[config.mk]
export PLATFORM = asap7
export DESIGN_NAME = mem_stage_lsu_flat
export DESIGN_NICKNAME = d
export VERILOG_FILES = /design/src/rtl/mem_stage_lsu_if.sv /design/src/rtl/mem_stage_lsu.sv /design/src/flat_wrapper.sv
export SDC_FILE = /design/constraint.sdc
export NUM_CORES = 1
export LEC_CHECK = 0
export ABC_AREA = 1
export BUFFER_PORTS_ARGS = -buffer_cell BUFx3_ASAP7_75t_R
export CAP_MARGIN = 25
export CELL_PAD_IN_SITES_DETAIL_PLACEMENT = 1
export CELL_PAD_IN_SITES_GLOBAL_PLACEMENT = 1
export CORE_UTILIZATION = 39
export CORNER = TC
export CTS_BUF_LIST = BUFx8_ASAP7_75t_R
export DETAILED_ROUTE_END_ITERATION = 12
export HOLD_SLACK_MARGIN = 15.0
export PLACE_DENSITY_LB_ADDON = 0.1
export REMOVE_ABC_BUFFERS = 1
export SLEW_MARGIN = 25
export SYNTH_ARGS = -nofsm -noshare
export SYNTH_HDL_FRONTEND = slang
export SYNTH_SLANG_ARGS = --single-unit
export TNS_END_PERCENT = 30
[constraint.sdc]
# times in ps, capacitances in fF
create_clock -name clk -period 430 [get_ports clk]
set_input_delay 43 -clock clk [delete_from_list [all_inputs] [get_ports clk]]
set_output_delay 43 -clock clk [all_outputs]
set_load 1 [all_outputs]
[src/rtl/mem_stage_lsu_if.sv]
// MEM-stage LSU bundle: EX/MEM operands, external stall, data-memory port and writeback result.
// The master modport is the LSU's view; slave is the pipeline/memory side.
interface mem_stage_lsu_if;
   logic [4:0]  m_op_i;
   logic [2:0]  m_f3_i;
   logic [31:0] m_addr_i;
   logic [31:0] m_wdata_i;
   logic        ext_stall_i;
   logic        dm_req_o;
   logic        dm_we_o;
   logic [31:0] dm_addr_o;
   logic [3:0]  dm_wstrb_o;
   logic [31:0] dm_wdata_o;
   logic        dm_ready_i;
   logic        dm_rvalid_i;
   logic [31:0] dm_rdata_i;
   logic [31:0] m_result_o;
   logic        stall_o;
   logic        misalign_o;
   logic        bus_err_o;

   modport master (
      input  m_op_i, m_f3_i, m_addr_i, m_wdata_i, ext_stall_i,
      input  dm_ready_i, dm_rvalid_i, dm_rdata_i,
      output dm_req_o, dm_we_o, dm_addr_o, dm_wstrb_o, dm_wdata_o,
      output m_result_o, stall_o, misalign_o, bus_err_o
   );

   modport slave (
      output m_op_i, m_f3_i, m_addr_i, m_wdata_i, ext_stall_i,
      output dm_ready_i, dm_rvalid_i, dm_rdata_i,
      input  dm_req_o, dm_we_o, dm_addr_o, dm_wstrb_o, dm_wdata_o,
      input  m_result_o, stall_o, misalign_o, bus_err_o
   );
endinterface

[src/rtl/mem_stage_lsu.sv]
// MEM-stage load/store unit: issues data-memory accesses, formats load data, stalls until done.
// Request is combinational on issue; an access that completes under ext stall parks in HOLD so it is never reissued.
module mem_stage_lsu #(
   parameter int TIMEOUT_CYC = 64,
   parameter int CNT_W       = 8
) (
   input logic             clk,
   input logic             rst,
   mem_stage_lsu_if.master bus
);
   typedef enum logic [1:0] {IDLE, REQ, RESP, HOLD} state_t;

   state_t           state, nxt;
   logic [CNT_W-1:0] cnt, cnt_cur;
   logic [31:0]      hold_q;
   logic             hold_sel;

   logic        is_load, is_store, is_mem, misal, tmo_hit;
   logic [1:0]  a_lo;
   logic [31:0] rd_sh, ld_fmt, st_data, result;
   logic [15:0] rd_h;
   logic [3:0]  st_strb;
   logic        req, done, err, stall, mis;

   assign is_load  = (bus.m_op_i == 5'b00000);
   assign is_store = (bus.m_op_i == 5'b01000);
   assign is_mem   = is_load | is_store;
   assign a_lo     = bus.m_addr_i[1:0];
   assign misal    = ((bus.m_f3_i[1:0] == 2'b01) && a_lo[0]) ||
                     ((bus.m_f3_i[1:0] == 2'b10) && (a_lo != 2'b00));

   assign rd_sh = bus.dm_rdata_i >> {a_lo, 3'b000};
   assign rd_h  = a_lo[1] ? bus.dm_rdata_i[31:16] : bus.dm_rdata_i[15:0];

   always_comb begin
      case (bus.m_f3_i)
         3'b000:  ld_fmt = {{24{rd_sh[7]}}, rd_sh[7:0]};
         3'b001:  ld_fmt = {{16{rd_h[15]}}, rd_h};
         3'b100:  ld_fmt = {24'd0, rd_sh[7:0]};
         3'b101:  ld_fmt = {16'd0, rd_h};
         default: ld_fmt = bus.dm_rdata_i;
      endcase
   end

   always_comb begin
      case (bus.m_f3_i[1:0])
         2'b00: begin
            st_strb = 4'b0001 << a_lo;
            st_data = {4{bus.m_wdata_i[7:0]}};
         end
         2'b01: begin
            st_strb = 4'b0011 << a_lo;
            st_data = {2{bus.m_wdata_i[15:0]}};
         end
         default: begin
            st_strb = 4'b1111;
            st_data = bus.m_wdata_i;
         end
      endcase
   end

   // The issue cycle counts as cycle 1 even though the register is still clear in IDLE.
   assign cnt_cur = (state == IDLE) ? CNT_W'(1) : cnt;
   assign tmo_hit = (TIMEOUT_CYC != 0) && (cnt_cur >= CNT_W'(TIMEOUT_CYC));

   always_comb begin
      nxt    = state;
      req    = 1'b0;
      done   = 1'b0;
      err    = 1'b0;
      stall  = 1'b0;
      mis    = 1'b0;
      result = bus.m_addr_i;
      if (!rst) begin
         case (state)
            IDLE: begin
               if (is_mem && misal) begin
                  mis    = 1'b1;
                  result = 32'd0;
               end else if (is_mem) begin
                  req = 1'b1;
                  if (bus.dm_ready_i) begin
                     if (is_store) done = 1'b1;
                     else begin
                        nxt   = RESP;
                        stall = 1'b1;
                     end
                  end else if (tmo_hit) err = 1'b1;
                  else begin
                     nxt   = REQ;
                     stall = 1'b1;
                  end
               end
            end
            REQ: begin
               req = 1'b1;
               if (bus.dm_ready_i) begin
                  if (is_store) done = 1'b1;
                  else begin
                     nxt   = RESP;
                     stall = 1'b1;
                  end
               end else if (tmo_hit) err = 1'b1;
               else stall = 1'b1;
            end
            RESP: begin
               if (bus.dm_rvalid_i) begin
                  done   = 1'b1;
                  result = ld_fmt;
               end else if (tmo_hit) err = 1'b1;
               else stall = 1'b1;
            end
            HOLD: begin
               result = hold_sel ? hold_q : bus.m_addr_i;
               if (!bus.ext_stall_i) nxt = IDLE;
            end
            default: nxt = IDLE;
         endcase
         if (err) begin
            req    = 1'b0;
            result = 32'd0;
         end
         if (done || err) nxt = bus.ext_stall_i ? HOLD : IDLE;
      end
   end

   always_ff @(posedge clk or posedge rst) begin
      if (rst) begin
         state    <= IDLE;
         cnt      <= '0;
         hold_q   <= 32'd0;
         hold_sel <= 1'b0;
      end else begin
         state <= nxt;
         if (done || err) begin
            cnt      <= '0;
            hold_q   <= err ? 32'd0 : ld_fmt;
            hold_sel <= err | is_load;
         end else if (nxt == REQ || nxt == RESP) begin
            cnt <= (cnt_cur == '1) ? cnt_cur : cnt_cur + CNT_W'(1);
         end else begin
            cnt <= '0;
         end
      end
   end

   assign bus.dm_req_o   = req;
   assign bus.dm_we_o    = req & is_store;
   assign bus.dm_addr_o  = {bus.m_addr_i[31:2], 2'b00};
   assign bus.dm_wstrb_o = (req & is_store) ? st_strb : 4'b0000;
   assign bus.dm_wdata_o = st_data;
   assign bus.m_result_o = result;
   assign bus.stall_o    = stall;
   assign bus.misalign_o = mis;
   assign bus.bus_err_o  = err;
endmodule

[src/flat_wrapper.sv]
// flat-port wrapper written by rule: the top's interface ports become plain ports
module mem_stage_lsu_flat 
#(
   parameter int TIMEOUT_CYC = 64,
   parameter int CNT_W       = 8
)
  (clk, rst, bus_m_op_i, bus_m_f3_i, bus_m_addr_i, bus_m_wdata_i, bus_ext_stall_i, bus_dm_ready_i, bus_dm_rvalid_i, bus_dm_rdata_i, bus_dm_req_o, bus_dm_we_o, bus_dm_addr_o, bus_dm_wstrb_o, bus_dm_wdata_o, bus_m_result_o, bus_stall_o, bus_misalign_o, bus_bus_err_o);
  mem_stage_lsu_if bus_i ();
  input logic clk;
  input logic rst;
  input wire logic [$bits(bus_i.m_op_i)-1:0] bus_m_op_i;
  input wire logic [$bits(bus_i.m_f3_i)-1:0] bus_m_f3_i;
  input wire logic [$bits(bus_i.m_addr_i)-1:0] bus_m_addr_i;
  input wire logic [$bits(bus_i.m_wdata_i)-1:0] bus_m_wdata_i;
  input wire logic [$bits(bus_i.ext_stall_i)-1:0] bus_ext_stall_i;
  input wire logic [$bits(bus_i.dm_ready_i)-1:0] bus_dm_ready_i;
  input wire logic [$bits(bus_i.dm_rvalid_i)-1:0] bus_dm_rvalid_i;
  input wire logic [$bits(bus_i.dm_rdata_i)-1:0] bus_dm_rdata_i;
  output wire logic [$bits(bus_i.dm_req_o)-1:0] bus_dm_req_o;
  output wire logic [$bits(bus_i.dm_we_o)-1:0] bus_dm_we_o;
  output wire logic [$bits(bus_i.dm_addr_o)-1:0] bus_dm_addr_o;
  output wire logic [$bits(bus_i.dm_wstrb_o)-1:0] bus_dm_wstrb_o;
  output wire logic [$bits(bus_i.dm_wdata_o)-1:0] bus_dm_wdata_o;
  output wire logic [$bits(bus_i.m_result_o)-1:0] bus_m_result_o;
  output wire logic [$bits(bus_i.stall_o)-1:0] bus_stall_o;
  output wire logic [$bits(bus_i.misalign_o)-1:0] bus_misalign_o;
  output wire logic [$bits(bus_i.bus_err_o)-1:0] bus_bus_err_o;
  assign bus_i.m_op_i = bus_m_op_i;
  assign bus_i.m_f3_i = bus_m_f3_i;
  assign bus_i.m_addr_i = bus_m_addr_i;
  assign bus_i.m_wdata_i = bus_m_wdata_i;
  assign bus_i.ext_stall_i = bus_ext_stall_i;
  assign bus_i.dm_ready_i = bus_dm_ready_i;
  assign bus_i.dm_rvalid_i = bus_dm_rvalid_i;
  assign bus_i.dm_rdata_i = bus_dm_rdata_i;
  assign bus_dm_req_o = bus_i.dm_req_o;
  assign bus_dm_we_o = bus_i.dm_we_o;
  assign bus_dm_addr_o = bus_i.dm_addr_o;
  assign bus_dm_wstrb_o = bus_i.dm_wstrb_o;
  assign bus_dm_wdata_o = bus_i.dm_wdata_o;
  assign bus_m_result_o = bus_i.m_result_o;
  assign bus_stall_o = bus_i.stall_o;
  assign bus_misalign_o = bus_i.misalign_o;
  assign bus_bus_err_o = bus_i.bus_err_o;
  mem_stage_lsu #(.TIMEOUT_CYC(TIMEOUT_CYC), .CNT_W(CNT_W)) u_core (.clk(clk), .rst(rst), .bus(bus_i));
endmodule
==> results.yml, run 1 <==
worst_setup_path:
  r2r_slack_ps: 54
  crit_start: "bus_m_addr_i[1]"
  critical_path_depth: 11
  end_kind: "output port"
  rr_endpoint: "u_core.hold_q[25]$_DFFE_PP0P_"
  crit_slowest_cell: "BUFx3"
  crit_arrival_ps: 363
  cp_max_fo: 20
  r2r_start: "u_core.state[0]$_DFF_PP0_"
  reg2reg_depth: 9
  crit_path_start_kind: "input port"
  crit_top_cell: "BUFx3"
  crit_type: "in2out"
  max_stage_delay_ps: 46
  crit_family: "buffers and inverters"
  cp.required_ps: 387
  cp_num_buf_inv: 4
  critical_path.endpoint: "bus_m_result_o[17]"
  worstPathCellList: "BUFx3 > INVx2 > NAND2x1 > AO22x1 > NAND2x1 > AOI21x1 > BUFx3 > OAI21x1 > AOI21x1 > OAI21x1 > BUFx3"
global_routing:
  grtUsageTotal_pct: 10.9
  grt_pass1_vias: 6780
  grt-ovfl-total: 0
  grt_pass1_wl_um: 3470
  grt_max_degree: 34
power_and_ir_drop:
  leakage_uw: 0.0713
  pwr-share-comb_pct: 58.9
  intPower_uw: 385
  sw_frac_of_total_pct: 41.9
  ir_worst_vdd_mv: 2.32
  pwr-share-clk_pct: 12.8
  cellPowerDensity_nw_per_um2: 7150
  seqPwrFrac_pct: 28.3
  power.switching_uw: 278
  power_uw: 663
clocking:
  cts_max_level: 2
  clock_path_buffers: 2
  cts_inserted_buffers: 5
  cts_tree: "done"
  clkSlewWorstSetupHoldPaths_ps: 16
  cts_sinks: 43
  root_buffer: "BUFx8"
  clk_latency_ps: 49
detailed_routing:
  routed_wl_um: 2250
  wire_per_inst_um: 2.37
  drt_iter0_drc: 129
  ant_nets: 0
  drc: 0
  viasPerCell: 7.17
  dr.pass1.iters: 4
  dr_total_vias: 6807
yosys:
  ys_async_sr_fraction_pct: 100
  synth_area_leaders: "DFFASRHQNx1 (22%), OAI21x1 (10%), NAND2x1 (8.0%)"
  syn_inst: 649
  synth_ff_type: "DFFASRHQNx1"
  synth_cell_types: 36
  synth_seq_cells: 43
  yosysSeqAreaShare_pct: 22.2
  ys.warnings.count: 1
  synth_top_cell_area_share_pct: 22.2
  netlist_area_um2: 73.4
  yosysTopAreaCell: "DFFASRHQNx1"
  synth.avg_cell_area_um2: 0.113
timing:
  worst_slew_pin_slew_ps: 151
  rsz0062_at_grt: "false"
  hold_viol: 0
  slew_violations: 0
  skew_ps: 2.46
  period_needed_ps: 406
  fin_crit_sh_pct: 94.5
  fmax_mhz: 2460
  setup_viol: 0
  slew-limit-headroom_pct: 52.7
flow_run:
  max_cap_violations: 0
floorplanning:
  rows: 50
  ioPinCount: 214
  die_h_um: 15.7
  die_area_um2: 247
  start_util_pct: 39.8
  die_w_um: 15.7
  core_um2: 184
status:
  outcome: "completed"
final_layout:
  final_cell_mix: "BUFx3 (227), INVx1 (89), NAND2x1 (67)"
  multi_input_area_um2: 45.3
  fin_area_um2: 92.8
  final_cells: 949
  diodes: 0
  final_common_cell: "BUFx3"
  layout-drive-gt1-share_pct: 36.6
  nets: 958
  synthToLayoutAreaGrowth_pct: 26.5
  seqCellArea_um2: 16.3
  fill_cells: 1418
placement:
  gp_congestion: 0.552
  portBuffers: 211
  dp_cells: 938
  place_area_um2: 91.2
  hpwl_um: 1800
worst_hold_path:
  hp-class: "in2async"
[logic make-up after synthesis]
kind of cell	after synthesis	share of synthesized area (%)
xor gates and xnor gates	1	0.219
DFF	43	22.2
buffers and inverters	181	16.0
other	2	0.119
AOI/OAI and AO/OA	259	40.7
and+or+nand+nor	163	20.8
[registers in the layout (all words and copies together) (netlist names)]
signal,flops
u_core.cnt,8
u_core.hold_q,32
u_core.hold_sel,1
u_core.state,2
[final cells by class]
type	count	area share [%]
clock buffer	5	0.943
clock inverter	2	0.173
timing repair buffer	232	22.2
inverter	99	5.09
multi-input combinational	423	48.8
sequential	43	17.6
tap	100	3.14
tie	45	2.12
[timing repair]
action	in CTS	in global routing
resized for setup	0	1
hold endpoints to repair	0	0
hold buffers	0	0
setup endpoints to repair	27	13
setup buffers	3	1
[cell usage after synthesis, types with 8 or more instances]
library cell,number
AO21x1,54
OAI21x1,64
NAND2x1,67
INVx1,90
DFFASRHQNx1,43
AND2x2,40
AO22x1,44
AO221x1,8
BUFx2,69
OA21x2,13
OAI22x1,8
AOI22x1,11
AO32x1,12
AND3x1,10
NOR2x1,30
AOI21x1,45
[stage by stage]
| stage | hold slack (ps) | setup TNS, ps | utilization, % | setup WS, ps |
|---|---|---|---|---|
| floorplan | 55.8 | -2274 | - | -76.0 |
| global placement | 66.5 | 0 | 49.5 | 13.5 |
| detailed placement | 64.9 | 0 | 49.5 | 2.85 |
| CTS | 28.4 | 0 | 50.3 | 14.4 |
| global route | 30.3 | 0 | 50.3 | 8.56 |
| finish | 28.4 | 0 | 50.3 | 23.7 |
[metal layers]
layer / track usage, % / vias to the layer above / wire length, µm / part of all wire (%)
M1: - / 2499 / - / -
M6: 0 / 0 / 0 / 0
M3: 23.9 / 434 / 1150 / 51
M7: 0 / - / 0 / 0
M4: 3.00 / 159 / 187 / 8.3
M2: 22.3 / 3715 / 764 / 34
M5: 3.77 / 0 / 148 / 6.6
[how the worst min path moves through the flow]
stage	end	cells after the start	slack (ps)
after CTS	u_core.hold_q[7]$_DFFE_PP0P_	2	28
after floorplan	u_core.state[0]$_DFF_PP0_	2	56
final	u_core.hold_q[7]$_DFFE_PP0P_	2	28
after global routing	u_core.state[0]$_DFF_PP0_	3	30
after global placement	u_core.hold_sel$_DFFE_PP0P_	1	66
after detailed placement	u_core.hold_sel$_DFFE_PP0P_	1	65
[power groups by stage]
stage | sequential, µW | clock (µW) | combinational (µW)
after global routing | 190 | 89.6 | 410
after global placement | 194 | 0 | 374
after CTS | 188 | 85.3 | 390
after detailed placement | 195 | 0 | 379
final | 188 | 85.0 | 391
after floorplan | 193 | 0 | 255
No activity file was read; power rests on OpenSTA's default activity.
==> inputs of run 2 (changes only) <==
clock period = 400 ps   (was 430 ps; I/O delays follow)
==> results.yml, run 2 (same netlist as run 1, synthesis figures left out) <==
status:
  outcome: "completed"
global_routing:
  grt_max_degree: 31
  grt-ovfl-total: 0
  grt_pass1_wl_um: 3420
  grt_pass1_vias: 6859
  grtUsageTotal_pct: 10.9
detailed_routing:
  dr.pass1.iters: 4
  ant_nets: 0
  drt_iter0_drc: 110
  routed_wl_um: 2250
  wire_per_inst_um: 2.32
  dr_total_vias: 6814
  drc: 0
  viasPerCell: 7.04
worst_hold_path:
  hp-class: "in2async"
timing:
  worst_slew_pin_slew_ps: 155
  period_needed_ps: 393
  slew-limit-headroom_pct: 51.6
  hold_viol: 0
  layout_setup_ws_ps: 6.82
  finalSetupTns_ps: 0
  setup_viol: 0
  rsz0062_at_grt: "true"
  fmax_mhz: 2540
  skew_ps: 2.65
  fin_crit_sh_pct: 98.3
  slew_violations: 0
worst_setup_path:
  cp.required_ps: 360
  cp_max_fo: 19
  rr_endpoint: "u_core.hold_q[28]$_DFFE_PP0P_"
  r2r_start: "u_core.state[1]$_DFF_PP0_"
  crit_path_start_kind: "flop"
  r2r_slack_ps: 52
  end_kind: "output port"
  crit_arrival_ps: 353
  reg2reg_depth: 12
  crit_type: "reg2out"
floorplanning:
  die_area_um2: 247
  die_w_um: 15.7
  start_util_pct: 39.8
  rows: 50
  ioPinCount: 214
  core_um2: 184
  die_h_um: 15.7
final_layout:
  top_regs: "u_core.hold_q x32, u_core.cnt x8, u_core.state x2"
  final_common_cell: "BUFx3"
  synthToLayoutAreaGrowth_pct: 29.5
  largest_register: "u_core.hold_q"
  diodes: 0
  nets: 976
  final_cell_mix: "BUFx3 (241), INVx1 (89), NAND2x1 (67)"
  fill_cells: 1390
  largest_reg_flops: 32
  layout-drive-gt1-share_pct: 38.2
clocking:
  clock_path_buffers: 2
  cts_inserted_buffers: 5
  cts_hold_buf: 0
  clk_latency_ps: 50
  cts_sinks: 43
  clkSlewWorstSetupHoldPaths_ps: 18
  cts_tree: "done"
  root_buffer: "BUFx8"
  cts_max_level: 2
power_and_ir_drop:
  cellPowerDensity_nw_per_um2: 7760
  ir_worst_vdd_mv: 2.52
  leakage_uw: 0.0744
  power_uw: 738
placement:
  portBuffers: 211
  hpwl_um: 1820
  dp_worst_setup_slack_ps: 20.9
  gp_congestion: 0.571
flow_run:
  max_cap_violations: 0
-- run 2: cell count changes in the layout (fill, tap and decap cells not counted), sizes merged --
cell	delta
INV	-1
BUF	+20
-- run 2: area by class of cell --
type / count / area, µm² / share of cell area [%]
clock buffers: 7 / 1.22 / 1.29
clock inverters: 1 / 0.0437 / 0.0460
inverters: 99 / 4.74 / 4.99
multi-input cells: 423 / 45.5 / 47.8
flip-flops and latches: 43 / 16.3 / 17.2
well taps: 100 / 2.92 / 3.07
tie cells: 45 / 1.97 / 2.07
repair buffers: 250 / 22.4 / 23.6
-- run 2: worst max path at each step --
stage                                         start                            end  slack (ps)  depth (start not counted)
after CTS                 u_core.state[1]$_DFF_PP0_              bus_dm_wstrb_o[1]           2                         10
after global placement    u_core.state[0]$_DFF_PP0_             bus_m_result_o[11]          26                         11
after global routing      u_core.state[1]$_DFF_PP0_             bus_m_result_o[25]          -6                         11
after detailed placement  u_core.state[0]$_DFF_PP0_             bus_m_result_o[11]          21                         11
final                     u_core.state[1]$_DFF_PP0_             bus_m_result_o[25]           7                         11
after floorplan           u_core.state[1]$_DFF_PP0_  u_core.hold_q[11]$_DFFE_PP0P_        -106                          8
-- run 2: where the power goes --
group	switching (µW)	total [µW]	internal [µW]	leakage [µW]
Clock	45.7	106	59.8	0.00170
Combinational	235	431	196	0.0658
Sequential	19.4	201	182	0.00695
-- run 2: critical path, stage by stage, from the launching register on --
cell and delay [ps]:
DFFASRHQNx1 65, BUFx6f 27, INVx8 11, NAND2x2 18, NOR2x2 19, NOR2x1 16, OAI21x1 16, BUFx4f 31
AO22x1 39, AOI21x1 15, OAI21x1 11, BUFx3 20
-- run 2: routing by layer --
layer | track usage (%) | routed length, µm | share of wire (%)
M2 | 22.3 | 798 | 35
M6 | 0 | 0 | 0
M5 | 4.23 | 158 | 7.0
M3 | 23.0 | 1120 | 50
M4 | 3.21 | 176 | 7.8
M7 | 0 | 0 | 0
-- run 2: through the flow --
stage / utilization (%) / area (µm²) / hold WS, ps / std cells
2_1_floorplan: - / 68.2 / 52.8 / 610
6_report: 51.5 / 95.0 / 24.5 / 968
4_1_cts: 50.8 / 93.7 / 26.2 / 957
3_3_place_gp: 49.9 / 92.0 / 67.0 / 946
3_5_place_dp: 49.9 / 92.0 / 66.5 / 946
5_1_grt: 51.5 / 95.0 / 25.8 / 968
-- run 2: repair_timing --
item | CTS | global route
pin swaps | 0 | 5
setup endpoints to repair | 37 | 27
gates resized for setup | 3 | 5
setup buffers | 3 | 10
cloned | 0 | 1
==> inputs of run 3 (changes only) <==
CORE_ASPECT_RATIO = 1.1   (was unset)
==> results.yml, run 3 (same netlist as run 1, synthesis figures left out) <==
status:
  outcome: "completed"
detailed_routing:
  wire_per_inst_um: 2.33
  viasPerCell: 6.90
  dr_total_vias: 6648
  ant_nets: 0
  dr.pass1.iters: 4
  routed_wl_um: 2250
  drt_iter0_drc: 154
  drc: 0
timing:
  slew-limit-headroom_pct: 70.3
  fin_crit_sh_pct: 98.7
  worst_slew_pin_slew_ps: 95.0
  setup_viol: 0
  slew_violations: 0
  rsz0062_at_grt: "true"
  period_needed_ps: 395
  fmax_mhz: 2530
  skew_ps: 3.34
  hold_viol: 0
  layout_setup_ws_ps: 5.07
worst_hold_path:
  hold_depth: 3
  hp-class: "in2reg"
  min_to: "u_core.state[0]$_DFF_PP0_"
  hp-start: "bus_ext_stall_i"
floorplanning:
  core_um2: 183
  die_h_um: 16.4
  die_w_um: 15.1
  rows: 52
  ioPinCount: 214
  start_util_pct: 40.2
  die_area_um2: 247
final_layout:
  final_cell_mix: "BUFx3 (231), INVx1 (89), NAND2x1 (67)"
  multi_input_area_um2: 45.7
  fin_area_um2: 94.6
  nets: 968
  seqCellArea_um2: 16.3
  top_regs: "u_core.hold_q x32, u_core.cnt x8, u_core.state x2"
  fill_cells: 1419
  largest_register: "u_core.hold_q"
  synthToLayoutAreaGrowth_pct: 28.9
  largest_reg_flops: 32
  diodes: 0
  layout-drive-gt1-share_pct: 38.7
  final_common_cell: "BUFx3"
power_and_ir_drop:
  leakage_uw: 0.0739
  cellPowerDensity_nw_per_um2: 7720
  ir_worst_vdd_mv: 2.44
placement:
  gp_congestion: 0.607
  place_area_um2: 91.9
  hpwl_um: 1810
  dp_worst_setup_slack_ps: 14.6
  portBuffers: 211
clocking:
  cts_sinks: 43
  cts_inserted_buffers: 5
  clkSlewWorstSetupHoldPaths_ps: 19
  cts_max_level: 2
  clock_path_buffers: 2
  root_buffer: "BUFx8"
  cts_tree: "done"
  clk_latency_ps: 50
flow_run:
  max_cap_violations: 0
global_routing:
  grt-ovfl-total: 0
  grt_pass1_vias: 6527
  grt_pass1_wl_um: 3390
  grt_max_degree: 33
  grtUsageTotal_pct: 10.7
worst_setup_path:
  crit_type: "reg2out"
  end_kind: "output port"
  cp_max_fo: 32
  crit_path_start_kind: "flop"
  r2r_start: "u_core.state[1]$_DFF_PP0_"
  reg2reg_depth: 12
  crit_start: "u_core.state[1]$_DFF_PP0_"
  crit_arrival_ps: 355
  rr_endpoint: "u_core.hold_q[18]$_DFFE_PP0P_"
  r2r_slack_ps: 37
  cp.required_ps: 360
[run 3: changes by cell type in the layout (fill, tap and decap cells not counted), moves of 2 or more]
cell,previous run,this run
AO22x1,44,38
BUFx6f,5,7
NOR2x1,29,27
BUFx3,241,231
BUFx8,7,5
NOR2x2,3,5
AO22x2,0,6
[run 3: worst max path at each step]
stage	end	cells past startpoint	slack, ps
global placement	bus_m_result_o[23]	9	21
global route	bus_m_result_o[4]	11	-4
CTS	bus_m_result_o[31]	11	0.9
floorplan	u_core.hold_q[11]$_DFFE_PP0P_	8	-106
detailed placement	u_core.hold_q[18]$_DFFE_PP0P_	9	15
finish	bus_m_result_o[4]	11	5
[run 3: timing repair]
item | in CTS | in global routing
pin swaps | 0 | 4
hold endpoints to repair | 5 | 0
cloned | 0 | 1
endpoints found under the setup margin | 37 | 36
hold buffers | 1 | 0
gates resized for setup | 1 | 19
setup buffers | 3 | 5
[run 3: final cells by class]
cell class / instances / share of cell area [%]
multi-input combinational: 423 / 48.3
tie: 45 / 2.08
clock inverter: 3 / 0.308
timing repair inverter: 1 / 0.0616
sequential: 43 / 17.2
clock buffer: 5 / 0.924
inverter: 99 / 5.01
timing repair buffer: 241 / 22.9
tap: 104 / 3.20
[run 3: worst max-delay path, stage by stage, from the launching register on]
cell and delay [ps]:
DFFASRHQNx1 65, BUFx6f 28, INVx8 10, NAND2x2 21, NOR2x2 22, NOR2x1 16, OAI21x1 15, BUFx10 32
AO22x1 36, OAI21x1 15, OAI21x1 13, BUFx3 21
[run 3: metrics by stage]
| stage | TNS (ps) | std cells | total power (µW) | hold slack (ps) | utilization, % |
|---|---|---|---|---|---|
| after global placement | 0 | 946 | 613 | 64.7 | 50.3 |
| after detailed placement | 0 | 946 | 620 | 64.8 | 50.3 |
| after floorplan | -4102 | 610 | 482 | 52.8 | - |
| after CTS | 0 | 958 | 722 | 24.2 | 51.2 |
| after global routing | -53.2 | 964 | 759 | 24.6 | 51.8 |
| final | 0 | 964 | 730 | 24.9 | 51.8 |
[run 3: power by group]
| part | switching [µW] | total [µW] | internal (µW) |
|---|---|---|---|
| sequential | 19.5 | 201 | 182 |
| combinational | 234 | 431 | 197 |
| clock | 50.8 | 98.0 | 47.2 |
| total | 304 | 730 | 426 |
[run 3: metal layers]
metal	wire length, µm	share of wire (%)	track usage, %	vias up
M3	1130	50	23.1	439
M6	0	0	0	0
M2	768	34	21.7	3532
M5	161	7.2	3.69	0
M1	-	-	-	2520
M7	0	0	0	-
M4	189	8.4	3.34	157
